===== src/rtl/usb_arb_pkg.sv =====
// Shared constants for the USB OUT arbiter: FSM state encoding, the default
// burst length and the per-grant word counter width.
package usb_arb_pkg;

  localparam int unsigned BURST_DEFAULT = 256;
  localparam int unsigned WCNT_W        = 16;

  typedef logic [WCNT_W-1:0] wcnt_t;

  localparam logic [1:0] ST_IDLE  = 2'd0;
  localparam logic [1:0] ST_GRANT = 2'd1;
  localparam logic [1:0] ST_LO    = 2'd2;
  localparam logic [1:0] ST_HI    = 2'd3;

endpackage


===== src/rtl/usb_out_arbiter_if.sv =====
// Bus bundle between two 32-bit word sources, the arbiter and the 16-bit
// EZ-USB output path.
//   req0_*/req1_* : source words (valid from source, ready = pop strobe)
//   usb_di*       : half-word stream toward the sink
//   grant, busy   : arbiter status
// slave  : arbiter side
// master : environment side (sources, sink, status observer)
interface usb_out_arbiter_if;
  logic [31:0] req0_data;
  logic        req0_valid;
  logic        req0_ready;
  logic [31:0] req1_data;
  logic        req1_valid;
  logic        req1_ready;
  logic [15:0] usb_di;
  logic        usb_di_valid;
  logic        usb_di_ready;
  logic [1:0]  grant;
  logic        busy;

  modport slave (
    input  req0_data, req0_valid, req1_data, req1_valid, usb_di_ready,
    output req0_ready, req1_ready, usb_di, usb_di_valid, grant, busy
  );

  modport master (
    output req0_data, req0_valid, req1_data, req1_valid, usb_di_ready,
    input  req0_ready, req1_ready, usb_di, usb_di_valid, grant, busy
  );
endinterface


===== src/rtl/usb_out_arbiter_rr_arb2.sv =====
// Two-way round-robin pick.
//   valid_i       : per-requester valid
//   last_served_i : requester released most recently (0 or 1)
//   winner_o      : one-hot winner, 2'b00 when nothing is valid
module rr_arb2 (
  input  logic [1:0] valid_i,
  input  logic       last_served_i,
  output logic [1:0] winner_o
);

  always_comb begin
    winner_o = 2'b00;
    case (valid_i)
      2'b01:   winner_o = 2'b01;
      2'b10:   winner_o = 2'b10;
      // contention: whoever was not served last goes next
      2'b11:   winner_o = last_served_i ? 2'b01 : 2'b10;
      default: winner_o = 2'b00;
    endcase
  end

endmodule


===== src/rtl/usb_out_arbiter.sv =====
// Arbitrates two 32-bit word sources onto a 16-bit USB output path, low
// half first. A grant lasts up to BURST words, back-to-back while the
// owner stays valid and the sink keeps accepting.
//   ifclk, reset_n : clock, async active-low reset
//   enable         : gates new grants and word accepts
//   bus            : usb_out_arbiter_if.slave (sources, sink, status)
module usb_out_arbiter
  import usb_arb_pkg::*;
#(
  parameter int unsigned BURST = BURST_DEFAULT
) (
  input  logic               ifclk,
  input  logic               reset_n,
  input  logic               enable,
  usb_out_arbiter_if.slave   bus
);

  localparam wcnt_t BURST_C = wcnt_t'(BURST);

  logic [1:0]  state_q, state_d;
  logic [1:0]  grant_q, grant_d;
  logic [31:0] buf_q, buf_d;
  wcnt_t       wcnt_q, wcnt_d;
  logic        last_q, last_d;

  logic [1:0]  winner;
  logic        gvalid;
  logic [31:0] gdata;
  logic        take;
  logic        rel;

  rr_arb2 u_rr (
    .valid_i       ({bus.req1_valid, bus.req0_valid}),
    .last_served_i (last_q),
    .winner_o      (winner)
  );

  assign gvalid = (grant_q[0] & bus.req0_valid) | (grant_q[1] & bus.req1_valid);
  assign gdata  = grant_q[1] ? bus.req1_data : bus.req0_data;

  always_comb begin
    state_d = state_q;
    grant_d = grant_q;
    buf_d   = buf_q;
    wcnt_d  = wcnt_q;
    last_d  = last_q;
    take    = 1'b0;
    rel     = 1'b0;
    case (state_q)
      ST_IDLE: begin
        if (enable && (|winner)) begin
          grant_d = winner;
          wcnt_d  = '0;
          state_d = ST_GRANT;
        end
      end
      ST_GRANT: begin
        if (enable && gvalid) take = 1'b1;
        else                  rel  = 1'b1;
      end
      ST_LO: begin
        if (bus.usb_di_ready) state_d = ST_HI;
      end
      ST_HI: begin
        // the high half always completes; enable only blocks the next word
        if (bus.usb_di_ready) begin
          if (wcnt_q == BURST_C || !enable || !gvalid) rel  = 1'b1;
          else                                         take = 1'b1;
        end
      end
      default: state_d = ST_IDLE;
    endcase

    if (take) begin
      buf_d   = gdata;
      wcnt_d  = wcnt_q + wcnt_t'(1);
      state_d = ST_LO;
    end
    if (rel) begin
      grant_d = 2'b00;
      last_d  = grant_q[1];
      state_d = ST_IDLE;
    end
  end

  always_ff @(posedge ifclk or negedge reset_n) begin
    if (!reset_n) begin
      state_q <= ST_IDLE;
      grant_q <= 2'b00;
      buf_q   <= '0;
      wcnt_q  <= '0;
      last_q  <= 1'b1;
    end else begin
      state_q <= state_d;
      grant_q <= grant_d;
      buf_q   <= buf_d;
      wcnt_q  <= wcnt_d;
      last_q  <= last_d;
    end
  end

  // outputs decode straight from state so reset clears them at once
  assign bus.req0_ready   = take & grant_q[0];
  assign bus.req1_ready   = take & grant_q[1];
  assign bus.usb_di_valid = (state_q == ST_LO) || (state_q == ST_HI);
  assign bus.usb_di       = (state_q == ST_LO) ? buf_q[15:0]  :
                            (state_q == ST_HI) ? buf_q[31:16] : 16'h0000;
  assign bus.grant        = grant_q;
  assign bus.busy         = (state_q != ST_IDLE);

endmodule

===== src/flat_wrapper.sv =====
// flat-port wrapper written by rule: the top's interface ports become plain ports
module usb_out_arbiter_flat import usb_arb_pkg::*;
#(
  parameter int unsigned BURST = BURST_DEFAULT
)
  (ifclk, reset_n, enable, bus_req0_data, bus_req0_valid, bus_req1_data, bus_req1_valid, bus_usb_di_ready, bus_req0_ready, bus_req1_ready, bus_usb_di, bus_usb_di_valid, bus_grant, bus_busy);
  usb_out_arbiter_if bus_i ();
  input  logic ifclk;
  input  logic reset_n;
  input  logic enable;
  input wire logic [$bits(bus_i.req0_data)-1:0] bus_req0_data;
  input wire logic [$bits(bus_i.req0_valid)-1:0] bus_req0_valid;
  input wire logic [$bits(bus_i.req1_data)-1:0] bus_req1_data;
  input wire logic [$bits(bus_i.req1_valid)-1:0] bus_req1_valid;
  input wire logic [$bits(bus_i.usb_di_ready)-1:0] bus_usb_di_ready;
  output wire logic [$bits(bus_i.req0_ready)-1:0] bus_req0_ready;
  output wire logic [$bits(bus_i.req1_ready)-1:0] bus_req1_ready;
  output wire logic [$bits(bus_i.usb_di)-1:0] bus_usb_di;
  output wire logic [$bits(bus_i.usb_di_valid)-1:0] bus_usb_di_valid;
  output wire logic [$bits(bus_i.grant)-1:0] bus_grant;
  output wire logic [$bits(bus_i.busy)-1:0] bus_busy;
  assign bus_i.req0_data = bus_req0_data;
  assign bus_i.req0_valid = bus_req0_valid;
  assign bus_i.req1_data = bus_req1_data;
  assign bus_i.req1_valid = bus_req1_valid;
  assign bus_i.usb_di_ready = bus_usb_di_ready;
  assign bus_req0_ready = bus_i.req0_ready;
  assign bus_req1_ready = bus_i.req1_ready;
  assign bus_usb_di = bus_i.usb_di;
  assign bus_usb_di_valid = bus_i.usb_di_valid;
  assign bus_grant = bus_i.grant;
  assign bus_busy = bus_i.busy;
  usb_out_arbiter #(.BURST(BURST)) u_core (.ifclk(ifclk), .reset_n(reset_n), .enable(enable), .bus(bus_i));
endmodule

===== config.mk =====
export PLATFORM = ihp-sg13g2
export DESIGN_NAME = usb_out_arbiter_flat
export DESIGN_NICKNAME = d
export VERILOG_FILES = /design/src/rtl/usb_arb_pkg.sv /design/src/rtl/usb_out_arbiter_if.sv /design/src/rtl/usb_out_arbiter_rr_arb2.sv /design/src/rtl/usb_out_arbiter.sv /design/src/flat_wrapper.sv
export SDC_FILE = /design/constraint.sdc
export NUM_CORES = 1
export LEC_CHECK = 0
export BUFFER_PORTS_ARGS = -buffer_cell sg13g2_buf_2
export CORE_MARGIN = 20
export CORE_UTILIZATION = 30
export CTS_BUF_LIST = sg13g2_buf_8
export CTS_CLUSTER_DIAMETER = 30
export DETAILED_ROUTE_END_ITERATION = 7
export PLACE_DENSITY = 0.49
export REMOVE_ABC_BUFFERS = 1
export SYNTH_ARGS = -nofsm -noshare
export SYNTH_HDL_FRONTEND = slang
export SYNTH_SLANG_ARGS = --single-unit

===== constraint.sdc =====
create_clock -name ifclk -period 2.8 [get_ports ifclk]
set_input_delay 0.42 -clock ifclk [delete_from_list [all_inputs] [get_ports ifclk]]
set_output_delay 0.42 -clock ifclk [all_outputs]
set_load 0.05 [all_outputs]

# After elaboration in Yosys (flattened, before gate mapping)
# Cells that the tools add are included.
# op_classes
add_sub_neg,1
eq_ne,9
n_mux,24
bitwise,5
reduce_logical,18
# op_table
operator,n
$mux 16,5
$mux 32,1
$add 16x1->16 const B,1
$eq 16x9->1 const B,1
$mux 2,8
$reduce_bool 2->1,5
$eq 2x2->1 const B,4
$mux 1,6
$pmux 2 s3,1
$and 1x1->1,4
$eq 2x1->1 const B,2
$ne 4x1->1 const B,1
$ne 4x2->1 const B,1
$pmux 1 s2,2
$pmux 2 s2,1
$reduce_and 2->1,2
$reduce_bool 4->1,1
$logic_or 1x1->1,3
$reduce_and 3->1,1
$logic_and 1x1->1,2
$logic_not 1->1,2
$logic_not 2->1,1
$reduce_or 2->1,1
$or 1x1->1,1
# totals
regBits,53
out_inout_bits,22

# Logic depth before layout (Yosys ltp)
# Gate-level depths: netlist (run 1).
# depth
word_depth,9
ltp_mapped,8
depth_no_buf,5

# By module
# A second synthesis (run 1) with hierarchy kept.
# unflattened
cells_unflattened,288
area_unflattened_um2,5689.9
# by_module_without_submodules
mod,n_inst,cells_per_inst,area_per_inst_um2,seq_area_each_um2
usb_out_arbiter,1,284,5657.3,2596.4
rr_arb2,1,4,32.7,0.0

# Worst setup path after synthesis (run 1)
# Ideal clock, no wire load.
# synth_path
path_kind,register to output
startpoint,reg u_core.grant_q[1] (netlist: u_core.bus.grant[1])
endpoint,out bus_req0_ready
t_arrival_ns,1.390
required_ns,2.380
path_slack_ns,0.990
path_stages_with_launch,9
n_path_buf,3
path_cell_list,dfrbpq_1 buf_8 a22oi_1 nor2_1 nand2b_1 o21ai_1 buf_4 buf_8 and2_1
# synth_via
elab_chain_cells,8
elab_cells_between_ends,10
cone_classes,mux (4); bitwise (3); reduce/logical (3)
# synth_rtl
item,line,text
start: declaration,usb_out_arbiter.sv:21,"logic [1:0] grant_q, grant_d;"
start signal: assignment,usb_out_arbiter.sv:95,grant_q <= grant_d;
$and 1x1->1 *,usb_out_arbiter.sv:38,assign gvalid = (grant_q[0] & bus.req0_valid) | (grant_q[1] & bus.req1_valid);
$or 1x1->1 *,usb_out_arbiter.sv:38,
$logic_not 1->1,usb_out_arbiter.sv:67,if (wcnt_q == BURST_C || !enable || !gvalid) rel = 1'b1;
$logic_or 1x1->1,usb_out_arbiter.sv:67,
$mux 1,usb_out_arbiter.sv:67,
$mux 1,usb_out_arbiter.sv:66,if (bus.usb_di_ready) begin
$pmux 1 s2 *,usb_out_arbiter.sv:49,case (state_q)
$and 1x1->1 *,usb_out_arbiter.sv:103,assign bus.req0_ready = take & grant_q[0];
end: declaration,flat_wrapper.sv:16,output wire logic [$bits(bus_i.req0_ready)-1:0] bus_req0_ready;
# Mark *: on every way between the ends. The rest lies on a longest branch, timed or not.

# Worst setup path after layout (run 1)
# layout_path
startpoint,in bus_req0_valid
endpoint,reg u_core.buf_q[1]
# layout_via
elab_chain_cells,7
elab_cells_between_ends,9
cone_classes,mux (4); bitwise (2); reduce/logical (3)
# layout_rtl
item,line,text
start: declaration,flat_wrapper.sv:12,input wire logic [$bits(bus_i.req0_valid)-1:0] bus_req0_valid;
$and 1x1->1 *,usb_out_arbiter.sv:38,
$or 1x1->1 *,usb_out_arbiter.sv:38,
$logic_not 1->1,usb_out_arbiter.sv:67,
$logic_or 1x1->1,usb_out_arbiter.sv:67,
$mux 1,usb_out_arbiter.sv:67,
$mux 1,usb_out_arbiter.sv:66,
$pmux 1 s2 *,usb_out_arbiter.sv:49,
end signal: assignment,usb_out_arbiter.sv:96,buf_q <= buf_d;
end: declaration,usb_out_arbiter.sv:22,"logic [31:0] buf_q, buf_d;"
# Marked as above.
# A chain may end at the register's enable or synchronous reset.

==> flow_metrics.tcl, run 1 <==
set metrics [dict create \
    grt.busiest_layer "Metal2" \
    worst_case_clock_buffer_depth 2 \
    first_iter_violations 73 \
    regArea_um2 2596 \
    number_of_max_fanout_violations_in_the_final_report 0 \
    setup_ws_ps 848.9 \
    route.vias.total 2395 \
    hold_depth 1 \
    tritoncts_clock_tree "done" \
    pin_count_of_the_biggest_net_entering_global_routing 9 \
    timing.final.crit_share 0.6968 \
    rr_endpoint "u_core.buf_q[1]$_DFFE_PN0P_" \
    post-route-cell-area_um2 6492 \
    dpl_cell_area_um2 6263 \
    detail_route.vias_per_cell 5.813 \
    dp_hpwl_um 9197 \
    final.setup_skew_ps 3.371 \
    fin_crit_ps 1951 \
    wl_um 11410 \
    yosys_register_bits 53 \
    worstSetupStartpointType "input pin" \
    number_of_remaining_drc_errors 0 \
    hold_path.class "flip-flop to flip-flop" \
    timing.final.hold_violations 0 \
    reg2reg_depth 8 \
    slew_viol_final 0 \
    vdd_ir_drop_max_mv 2.879 \
    cts_post_setup_buffers_inserted 0 \
    grt_use_metal2 0.1150 \
    dpl.cell_count 400 \
    worst_setup_path_class "input pin to flip-flop" \
    die_height_um 174.5 \
    grtUsagemetal4 0 \
    slew-limit-headroom 0.8766 \
    netlist_instances 297 \
    run_status "complete, no violations" \
    timing.critical_path.slowest_stage_cell "sg13g2_buf_1" \
    drt-metal2-wl_um 5530 \
    grt_use_metal3 0.09148 \
    cp_data_arrival_time_ps 2010 \
    global_route_wire_length_before_repair_um 17460 \
    grt_use_total 0.05105 \
    wire_per_inst_um 27.69 \
    grt_setup_unrepaired "false" \
    detailedPlace.worstSlack_ps 658.1 \
    hold_path.startpoint "u_core.wcnt_q[11]$_DFFE_PN0P_" \
    clock_slew_at_reported_path_ffs_ps 30 \
    area_growth_syn_to_layout_pct 19.71 \
    synth_cell_type_count 27 \
    synth_area_per_cell_um2 18.26 \
    core_outline_area_um2 17210 \
    cts_repair_resize_count 0 \
    metal3_wirelength_um 5801 \
    dr_wl_metal4_um 78 \
    antenna_found_initial 0 \
    achievable-frequency_mhz 512.5 \
    max_slew.worst_pin.slew_ps 309.5 \
    crit_required_ps 2860 \
    synth-seq-area-share 0.4788 \
    path_cells "buf_2 > a22oi_1 > nor2_1 > nand2b_1 > o21ai_1 > buf_1 > buf_1 > buf_1 > mux2_1" \
    cts_hold_buffers 0 \
    netlist_area_um2 5423 \
    final_net_count 481 \
    grt-ovfl-total 0 \
    synthesis.yosys.warnings 1 \
    port_buffers 91 \
    critPathMaxStageDelay_ps 250 \
    multiInputGateArea_um2 2575 \
    maxCapViolations 0 \
    num_io_pins 92 \
    clock-root-buffer "sg13g2_buf_8" \
    setup-violations-final 0 \
    critical-path-top-cell-by-count "sg13g2_buf_1" \
    row_count 34 \
    worstReg2RegStart "u_core.bus.grant[0]$_DFFE_PN0P_" \
    ff2ff_setup_slack_ps 920 \
    min_to "u_core.wcnt_q[11]$_DFFE_PN0P_" \
    num-fill-cells 1095 \
    number_of_buffers_added_by_the_clock_tree_synthesis_step 9 \
    hold-worst-slack_ps 304.9 \
    die_area_um2 30430 \
    vias_in_the_first_global_route 2623 \
    synth_flop_cell "sg13g2_dfrbpq_1" \
    routabilityCongestion 0.5834 \
    drive_above_1_share 0.2451 \
    worstSetupEndpointType "flip-flop" \
    tritoncts_num_sinks 53 \
    htree_num_levels 3 \
    worst_skew_pair.late_latency_ps 180 \
    final_antenna_net_count 0 \
    power_density_nw_per_um2 454.2 \
    post_layout_nonfiller_instances 412 \
    die-width_um 174.5 \
    power.static_leakage_nw 702.9 \
    worst-path-max-fanout 8 \
    tap_cells 0 \
    insertedDiodeCount 0 \
    drt_pre_antenna_iters 4 \
    finish.utilization 0.3772 \
    floorplan.initialDensity 0.3151 \
]
[placed cells by master (no fill, tap or decap), types with 2 or more instances in the layout]
cell type        synthesis  final
sg13g2_buf_2             0     91
sg13g2_mux2_1           69     69
sg13g2_dfrbpq_1         53     53
sg13g2_nand2_1          43     43
sg13g2_buf_1            10     27
sg13g2_a21oi_1          23     23
sg13g2_inv_1            13     16
sg13g2_o21ai_1          15     15
sg13g2_nand3_1          15     15
sg13g2_nor2_1            9      9
sg13g2_buf_8             4      9
sg13g2_nor4_1            8      8
sg13g2_or2_1             5      5
sg13g2_and2_1            5      5
sg13g2_nand4_1           5      5
sg13g2_nand2b_1          4      4
sg13g2_or4_1             2      2
sg13g2_and3_1            2      2
sg13g2_nor2b_1           2      2
sg13g2_and4_1            2      2
[how the worst max path moves through the flow]
stage                                          from  depth (start not counted)                      endpoint
floorplan           u_core.bus.grant[1]$_DFFE_PN0P_                          5                bus_req0_ready
global placement                     bus_req0_valid                          9  u_core.buf_q[17]$_DFFE_PN0P_
detailed placement                   bus_req0_valid                          9   u_core.buf_q[7]$_DFFE_PN0P_
CTS                                  bus_req0_valid                          9  u_core.buf_q[17]$_DFFE_PN0P_
global route                         bus_req0_valid                          9  u_core.buf_q[31]$_DFFE_PN0P_
finish                               bus_req0_valid                          9   u_core.buf_q[1]$_DFFE_PN0P_
[synth_stat cells (4+ instances only)]
cell / n / area, µm²
sg13g2_nand2_1: 43 / 312.1
sg13g2_nor4_1: 8 / 87.09
sg13g2_nor2_1: 9 / 65.32
sg13g2_inv_1: 13 / 70.76
sg13g2_nand4_1: 5 / 54.43
sg13g2_or2_1: 5 / 45.36
sg13g2_buf_8: 4 / 94.35
sg13g2_o21ai_1: 15 / 136.1
sg13g2_mux2_1: 69 / 1252
sg13g2_nand2b_1: 4 / 36.29
sg13g2_buf_1: 10 / 72.58
sg13g2_a21oi_1: 23 / 208.7
sg13g2_and2_1: 5 / 45.36
sg13g2_nand3_1: 15 / 136.1
sg13g2_dfrbpq_1: 53 / 2596
[flip-flops by register name, indices dropped and copies added (netlist names)]
register and cells:
u_core.buf_q 32, u_core.bus.grant 2, u_core.last_q 1, u_core.state_q 2
u_core.wcnt_q 16
[through the flow]
| stage | power, mW | TNS [ps] |
|---|---|---|
| 2_1_floorplan | 2.242 | -15410 |
| 3_3_place_gp | 2.550 | 0 |
| 3_5_place_dp | 2.552 | 0 |
| 4_1_cts | 2.983 | 0 |
| 5_1_grt | 3.105 | 0 |
| 6_report | 2.949 | 0 |
[area by class of cell]
class,instances,share of cell area
multi-input cells,216,0.3966
clock buffers,9,0.03270
flip-flops and latches,53,0.3999
clock inverters,3,0.002515
repair buffers,118,0.1574
inverters,13,0.01090
[metal layers]
layer | share of wire | up-vias
Metal4 | 0.0068 | 0
Metal1 | - | 1313
Metal3 | 0.51 | 16
Metal2 | 0.48 | 1066
Metal5 | 0 | -
[report_power, final]
group	internal (mW)	total, mW	switching, mW
clock network	0.240	0.426	0.186
logic	0.437	1.02	0.585
registers	1.40	1.50	0.104
total	2.07	2.95	0.875
[critical path: cells and delay by family]
kind	cells	cell delay, ps
buffers and inverters	4	750
multiplexers	1	210
AO/OA/AOI/OAI	2	350
AND/OR/NAND/NOR	2	280
[logic make-up after synthesis]
logic type | synth area share
mux | 0.2308
simple gates | 0.1733
xor+xnor | 0.002676
flops | 0.4788
compound gates | 0.06791
buf+inv | 0.04650
Power figures use the tool's default switching activity.
==> run 2, diff against run 1 <==
- clock period: 2.8 -> 1.9 ns (I/O delays scaled with it)
==> flow_metrics.tcl, run 2 (synthesis gave the netlist of run 1 again) <==
set metrics [dict create \
    run_status "complete, no violations" \
    regArea_um2 2596 \
    vias_in_the_first_global_route 2766 \
    grt-ovfl-total 0 \
    core_outline_area_um2 17210 \
    clock_slew_at_reported_path_ffs_ps 30 \
    achievable-frequency_mhz 609.8 \
    finish.utilization 0.3807 \
    ff2ff_setup_slack_ps 330 \
    routabilityCongestion 0.5850 \
    area_growth_syn_to_layout_pct 20.81 \
    critPathMaxStageDelay_ps 230 \
    worstReg2RegStart "u_core.wcnt_q[10]$_DFFE_PN0P_" \
    grt_use_total 0.05265 \
    layout.cells.most_common_list "sg13g2_buf_2 (92), sg13g2_mux2_1 (69), sg13g2_dfrbpq_1 (53)" \
    clock-root-buffer "sg13g2_buf_8" \
    tap_cells 0 \
    path_cells "or4_1 > nor4_1 > and3_1 > o21ai_1 > and2_1 > buf_2" \
    slew_viol_final 0 \
    flip_flop_count_of_the_largest_register_all_copies_and_words_added 32 \
    maxCapViolations 0 \
    fin_setup_tns_ps 0 \
    num_io_pins 92 \
    power_density_nw_per_um2 664.8 \
    pin_count_of_the_biggest_net_entering_global_routing 9 \
    insertedDiodeCount 0 \
    number_of_remaining_drc_errors 0 \
    design_power_total_mw 4.356 \
    post_layout_nonfiller_instances 419 \
    wire_per_inst_um 27.32 \
    hold_path.class "flip-flop to flip-flop" \
    multiInputGateArea_um2 2575 \
    final.setup_skew_ps 2.920 \
    min_to "u_core.wcnt_q[6]$_DFFE_PN0P_" \
    first_iter_violations 102 \
    tritoncts_clock_tree "done" \
    final_net_count 488 \
    worst_setup_path_class "flip-flop to output pin" \
    dpl.cell_count 407 \
    worstSetupEndpointType "output pin" \
    wl_um 11450 \
    floorplan.initialDensity 0.3151 \
    cp_data_arrival_time_ps 1350 \
    final_antenna_net_count 0 \
    tritoncts_num_sinks 53 \
    drive_above_1_share 0.2458 \
    port_buffers 91 \
    hold_path.startpoint "u_core.wcnt_q[6]$_DFFE_PN0P_" \
    grt_setup_unrepaired "false" \
    row_count 34 \
    num-fill-cells 1118 \
    cts_repair_resize_count 0 \
    worst-path-max-fanout 5 \
    cts_post_setup_buffers_inserted 0 \
    largest_registers "u_core.buf_q x32, u_core.wcnt_q x16" \
    drt_pre_antenna_iters 4 \
    dp_hpwl_um 9309 \
    worst_case_clock_buffer_depth 2 \
    die-width_um 174.5 \
    die_height_um 174.5 \
    setup-violations-final 0 \
    setup_ws_ps 260.2 \
    rr_endpoint "u_core.buf_q[1]$_DFFE_PN0P_" \
    die_area_um2 30430 \
    crit_required_ps 1620 \
    htree_num_levels 3 \
    slew-limit-headroom 0.8786 \
    layout.cells.most_common "sg13g2_buf_2" \
    timing.final.crit_share 0.8630 \
    global_route_wire_length_before_repair_um 18160 \
    max_slew.worst_pin.slew_ps 304.4 \
    number_of_buffers_added_by_the_clock_tree_synthesis_step 9 \
    worstSetupStartpointType "flip-flop" \
    largest_register "u_core.buf_q" \
    vdd_ir_drop_max_mv 5.200 \
    worst_skew_pair.late_latency_ps 170 \
    cts_hold_buffers 0 \
    timing.critical_path.slowest_stage_cell "sg13g2_or4_1" \
    route.vias.total 2391 \
    reg2reg_depth 7 \
    detailedPlace.worstSlack_ps 254.8 \
    antenna_found_initial 0 \
    power.static_leakage_nw 692.2 \
    detail_route.vias_per_cell 5.706 \
    timing.final.hold_violations 0 \
    hold_depth 1 \
    fin_crit_ps 1640 \
    number_of_max_fanout_violations_in_the_final_report 0 \
]
[run 2: layout make-up]
type	instances	share of cell area
repair buffers	125	0.1651
clock buffers	9	0.03240
clock inverters	3	0.002492
inverters	13	0.01080
multi-input cells	216	0.3930
flip-flops and latches	53	0.3963
[run 2: worst max path at each step]
stage                                     from                           end  slack [ps]
5_1_grt          u_core.wcnt_q[10]$_DFFE_PN0P_                bus_req0_ready         100
2_1_floorplan  u_core.bus.grant[1]$_DFFE_PN0P_                bus_req0_ready       -1560
3_3_place_gp                            enable  u_core.buf_q[15]$_DFFE_PN0P_         310
6_report         u_core.wcnt_q[10]$_DFFE_PN0P_                bus_req1_ready         260
4_1_cts          u_core.wcnt_q[10]$_DFFE_PN0P_                bus_req0_ready         230
3_5_place_dp                            enable   u_core.buf_q[6]$_DFFE_PN0P_         250
[run 2: power breakdown]
| group | total (mW) | internal (mW) | switching [mW] |
|---|---|---|---|
| sequential | 2.21 | 2.06 | 0.155 |
| clock | 0.623 | 0.354 | 0.269 |
| combinational | 1.52 | 0.659 | 0.861 |
[run 2: layer usage]
metal	vias to the layer above	track usage	wire, µm
Metal1	1333	-	-
Metal2	1038	0.1196	5596
Metal3	20	0.09363	5691
Metal4	0	0	161
Metal5	-	0	0
[run 2: per-stage QoR]
step / instance area, µm² / hold slack, ps
global placement: 6323 / 302.9
CTS: 6552 / 303.1
global route: 6552 / 323.1
finish: 6552 / 305.5
floorplan: 5242 / 278.5
detailed placement: 6323 / 307.0
[run 2: worst max-delay path: cells and delay by family, from the launching register on]
family	cells	cell delay, ps
buf+inv	1	140
compound gates	1	140
simple gates	4	710
flops	1	210
==> run 3, diff against run 2 <==
--- a/config.mk
+++ b/config.mk
@@ -14,2 +14,3 @@
 export PLACE_DENSITY = 0.49
+export RECOVER_POWER = 50
 export REMOVE_ABC_BUFFERS = 1
--- a/constraint.sdc
+++ b/constraint.sdc
@@ -3,2 +3,2 @@
 set_output_delay 0.285 -clock ifclk [all_outputs]
-set_load 0.05 [all_outputs]
+set_load 0.02 [all_outputs]
==> flow_metrics.tcl, run 3 (synthesis gave the netlist of run 1 again) <==
set metrics [dict create \
    drt_pre_antenna_iters 4 \
    setup-violations-final 0 \
    tritoncts_num_sinks 53 \
    timing.final.crit_share 0.8566 \
    die_area_um2 30430 \
    hold_path.class "flip-flop to flip-flop" \
    clock_slew_at_reported_path_ffs_ps 30 \
    post_layout_nonfiller_instances 418 \
    floorplan.initialDensity 0.3151 \
    core_outline_area_um2 17210 \
    dpl_cell_area_um2 6316 \
    cp.buffers_inverters 1 \
    largest_register "u_core.buf_q" \
    row_count 34 \
    clock-root-buffer "sg13g2_buf_8" \
    pin_count_of_the_biggest_net_entering_global_routing 9 \
    worst_case_clock_buffer_depth 2 \
    p_int_mw 3.053 \
    power_density_nw_per_um2 631.3 \
    number_of_buffers_added_by_the_clock_tree_synthesis_step 9 \
    htree_num_levels 3 \
    power.static_leakage_nw 698.0 \
    maxCapViolations 0 \
    run_status "complete, no violations" \
    cp_data_arrival_time_ps 1340 \
    detailedPlace.worstSlack_ps 199.3 \
    worst-path-max-fanout 5 \
    insertedDiodeCount 0 \
    global_route_wire_length_before_repair_um 17690 \
    clockPowerShare 0.152 \
    grt_setup_unrepaired "false" \
    detail_route.vias_per_cell 5.660 \
    post-route-cell-area_um2 6526 \
    pwr-share-comb 0.312 \
    hold-worst-slack_ps 313.1 \
    drive_above_1_share 0.2344 \
    p_seq_frac 0.536 \
    num_io_pins 92 \
    die-width_um 174.5 \
    timing.final.hold_violations 0 \
    cts_post_setup_buffers_inserted 0 \
    slew-limit-headroom 0.8764 \
    wl_um 11280 \
    number_of_max_fanout_violations_in_the_final_report 0 \
    vdd_ir_drop_max_mv 5.864 \
    fin_crit_ps 1627 \
    final.setup_skew_ps 3.951 \
    worst_setup_path_class "flip-flop to output pin" \
    cts_hold_buffers 0 \
    tap_cells 0 \
    fin_setup_tns_ps 0 \
    worst_skew_pair.late_latency_ps 170 \
    final_antenna_net_count 0 \
    worstSetupStartpointType "flip-flop" \
    path_cells "or4_1 > nor4_1 > and3_1 > o21ai_1 > and2_1 > buf_2" \
    cts_repair_resize_count 0 \
    grt_use_total 0.05166 \
    routabilityCongestion 0.5756 \
    max_slew.worst_pin.slew_ps 309.8 \
    dp_hpwl_um 9274 \
    timing.critical_path.slowest_stage_cell "sg13g2_or4_1" \
    port_buffers 91 \
    crit_required_ps 1620 \
    flip_flop_count_of_the_largest_register_all_copies_and_words_added 32 \
    power_switching_share 0.2588 \
    layout.cells.most_common_list "sg13g2_buf_2 (88), sg13g2_mux2_1 (69), sg13g2_dfrbpq_1 (53)" \
    first_iter_violations 90 \
    vias_in_the_first_global_route 2723 \
    grt-ovfl-total 0 \
    die_height_um 174.5 \
    achievable-frequency_mhz 614.5 \
    number_of_remaining_drc_errors 0 \
    critical_path.top_delay_family "simple AND/OR/NAND/NOR gates" \
    tritoncts_clock_tree "done" \
    wire_per_inst_um 26.99 \
    p_switching_mw 1.066 \
    worstSetupEndpointType "output pin" \
    slew_viol_final 0 \
    area_growth_syn_to_layout_pct 20.34 \
    finish.utilization 0.3792 \
    largest_registers "u_core.buf_q x32, u_core.wcnt_q x16" \
    antenna_found_initial 0 \
    route.vias.total 2366 \
    layout.cells.most_common "sg13g2_buf_2" \
    final_net_count 487 \
    critPathMaxStageDelay_ps 230 \
    dpl.cell_count 406 \
    design_power_total_mw 4.120 \
    setup_ws_ps 272.5 \
]
[run 3: cell count changes in the layout (fill, tap and decap cells not counted)]
cell           before  now
sg13g2_nor4_1       8    9
sg13g2_buf_2       92   88
sg13g2_buf_1       32   35
sg13g2_nor4_2       1    0
[run 3: layout make-up]
class	instances	area (µm²)
Sequential cell	53	2596
Timing Repair Buffer	124	1067
Multi-Input combinational cell	216	2564
Inverter	13	70.76
Clock inverter	3	16.33
Fill cell	1100	10690
Clock buffer	9	212.3
[run 3: worst reg2reg max path, delay by kind of cell, from the launching register on]
family	cells	stage delay, ps
buffers and inverters	2	420
and+or+nand+nor	2	240
muxes	1	210
DFF	1	240
AOI/OAI and AO/OA	2	360
[run 3: worst paths after layout]
| path | start | to | slack, ps | cells after the start |
|---|---|---|---|---|
| max | u_core.wcnt_q[10]$_DFFE_PN0P_ | bus_req0_ready | 270 | 6 |
| min | u_core.wcnt_q[12]$_DFFE_PN0P_ | u_core.wcnt_q[12]$_DFFE_PN0P_ | 310 | 1 |
| max reg2reg | u_core.bus.grant[1]$_DFFE_PN0P_ | u_core.buf_q[14]$_DFFE_PN0P_ | 320 | 7 |
| min reg2reg | u_core.wcnt_q[12]$_DFFE_PN0P_ | u_core.wcnt_q[12]$_DFFE_PN0P_ | 310 | 1 |
| max in group asynchronous | reset_n | u_core.last_q$_DFFE_PN1P_ | 1000 | 3 |
| min in group asynchronous | reset_n | u_core.buf_q[11]$_DFFE_PN0P_ | 440 | 1 |
[run 3: power groups by stage]
stage / clock (mW) / combinational (mW) / sequential (mW)
6_report: 0.626 / 1.28 / 2.21
5_1_grt: 0.691 / 1.43 / 2.25
4_1_cts: 0.650 / 1.32 / 2.22
3_5_place_dp: 0 / 1.32 / 2.23
3_3_place_gp: 0 / 1.31 / 2.24
2_1_floorplan: 0 / 0.818 / 2.26
[run 3: metal layers]
| layer | routed length, µm | track usage | vias up |
|---|---|---|---|
| Metal1 | - | - | 1331 |
| Metal2 | 5616 | 0.1146 | 1027 |
| Metal3 | 5645 | 0.09397 | 8 |
| Metal4 | 21 | 0 | 0 |
| Metal5 | 0 | 0 | - |
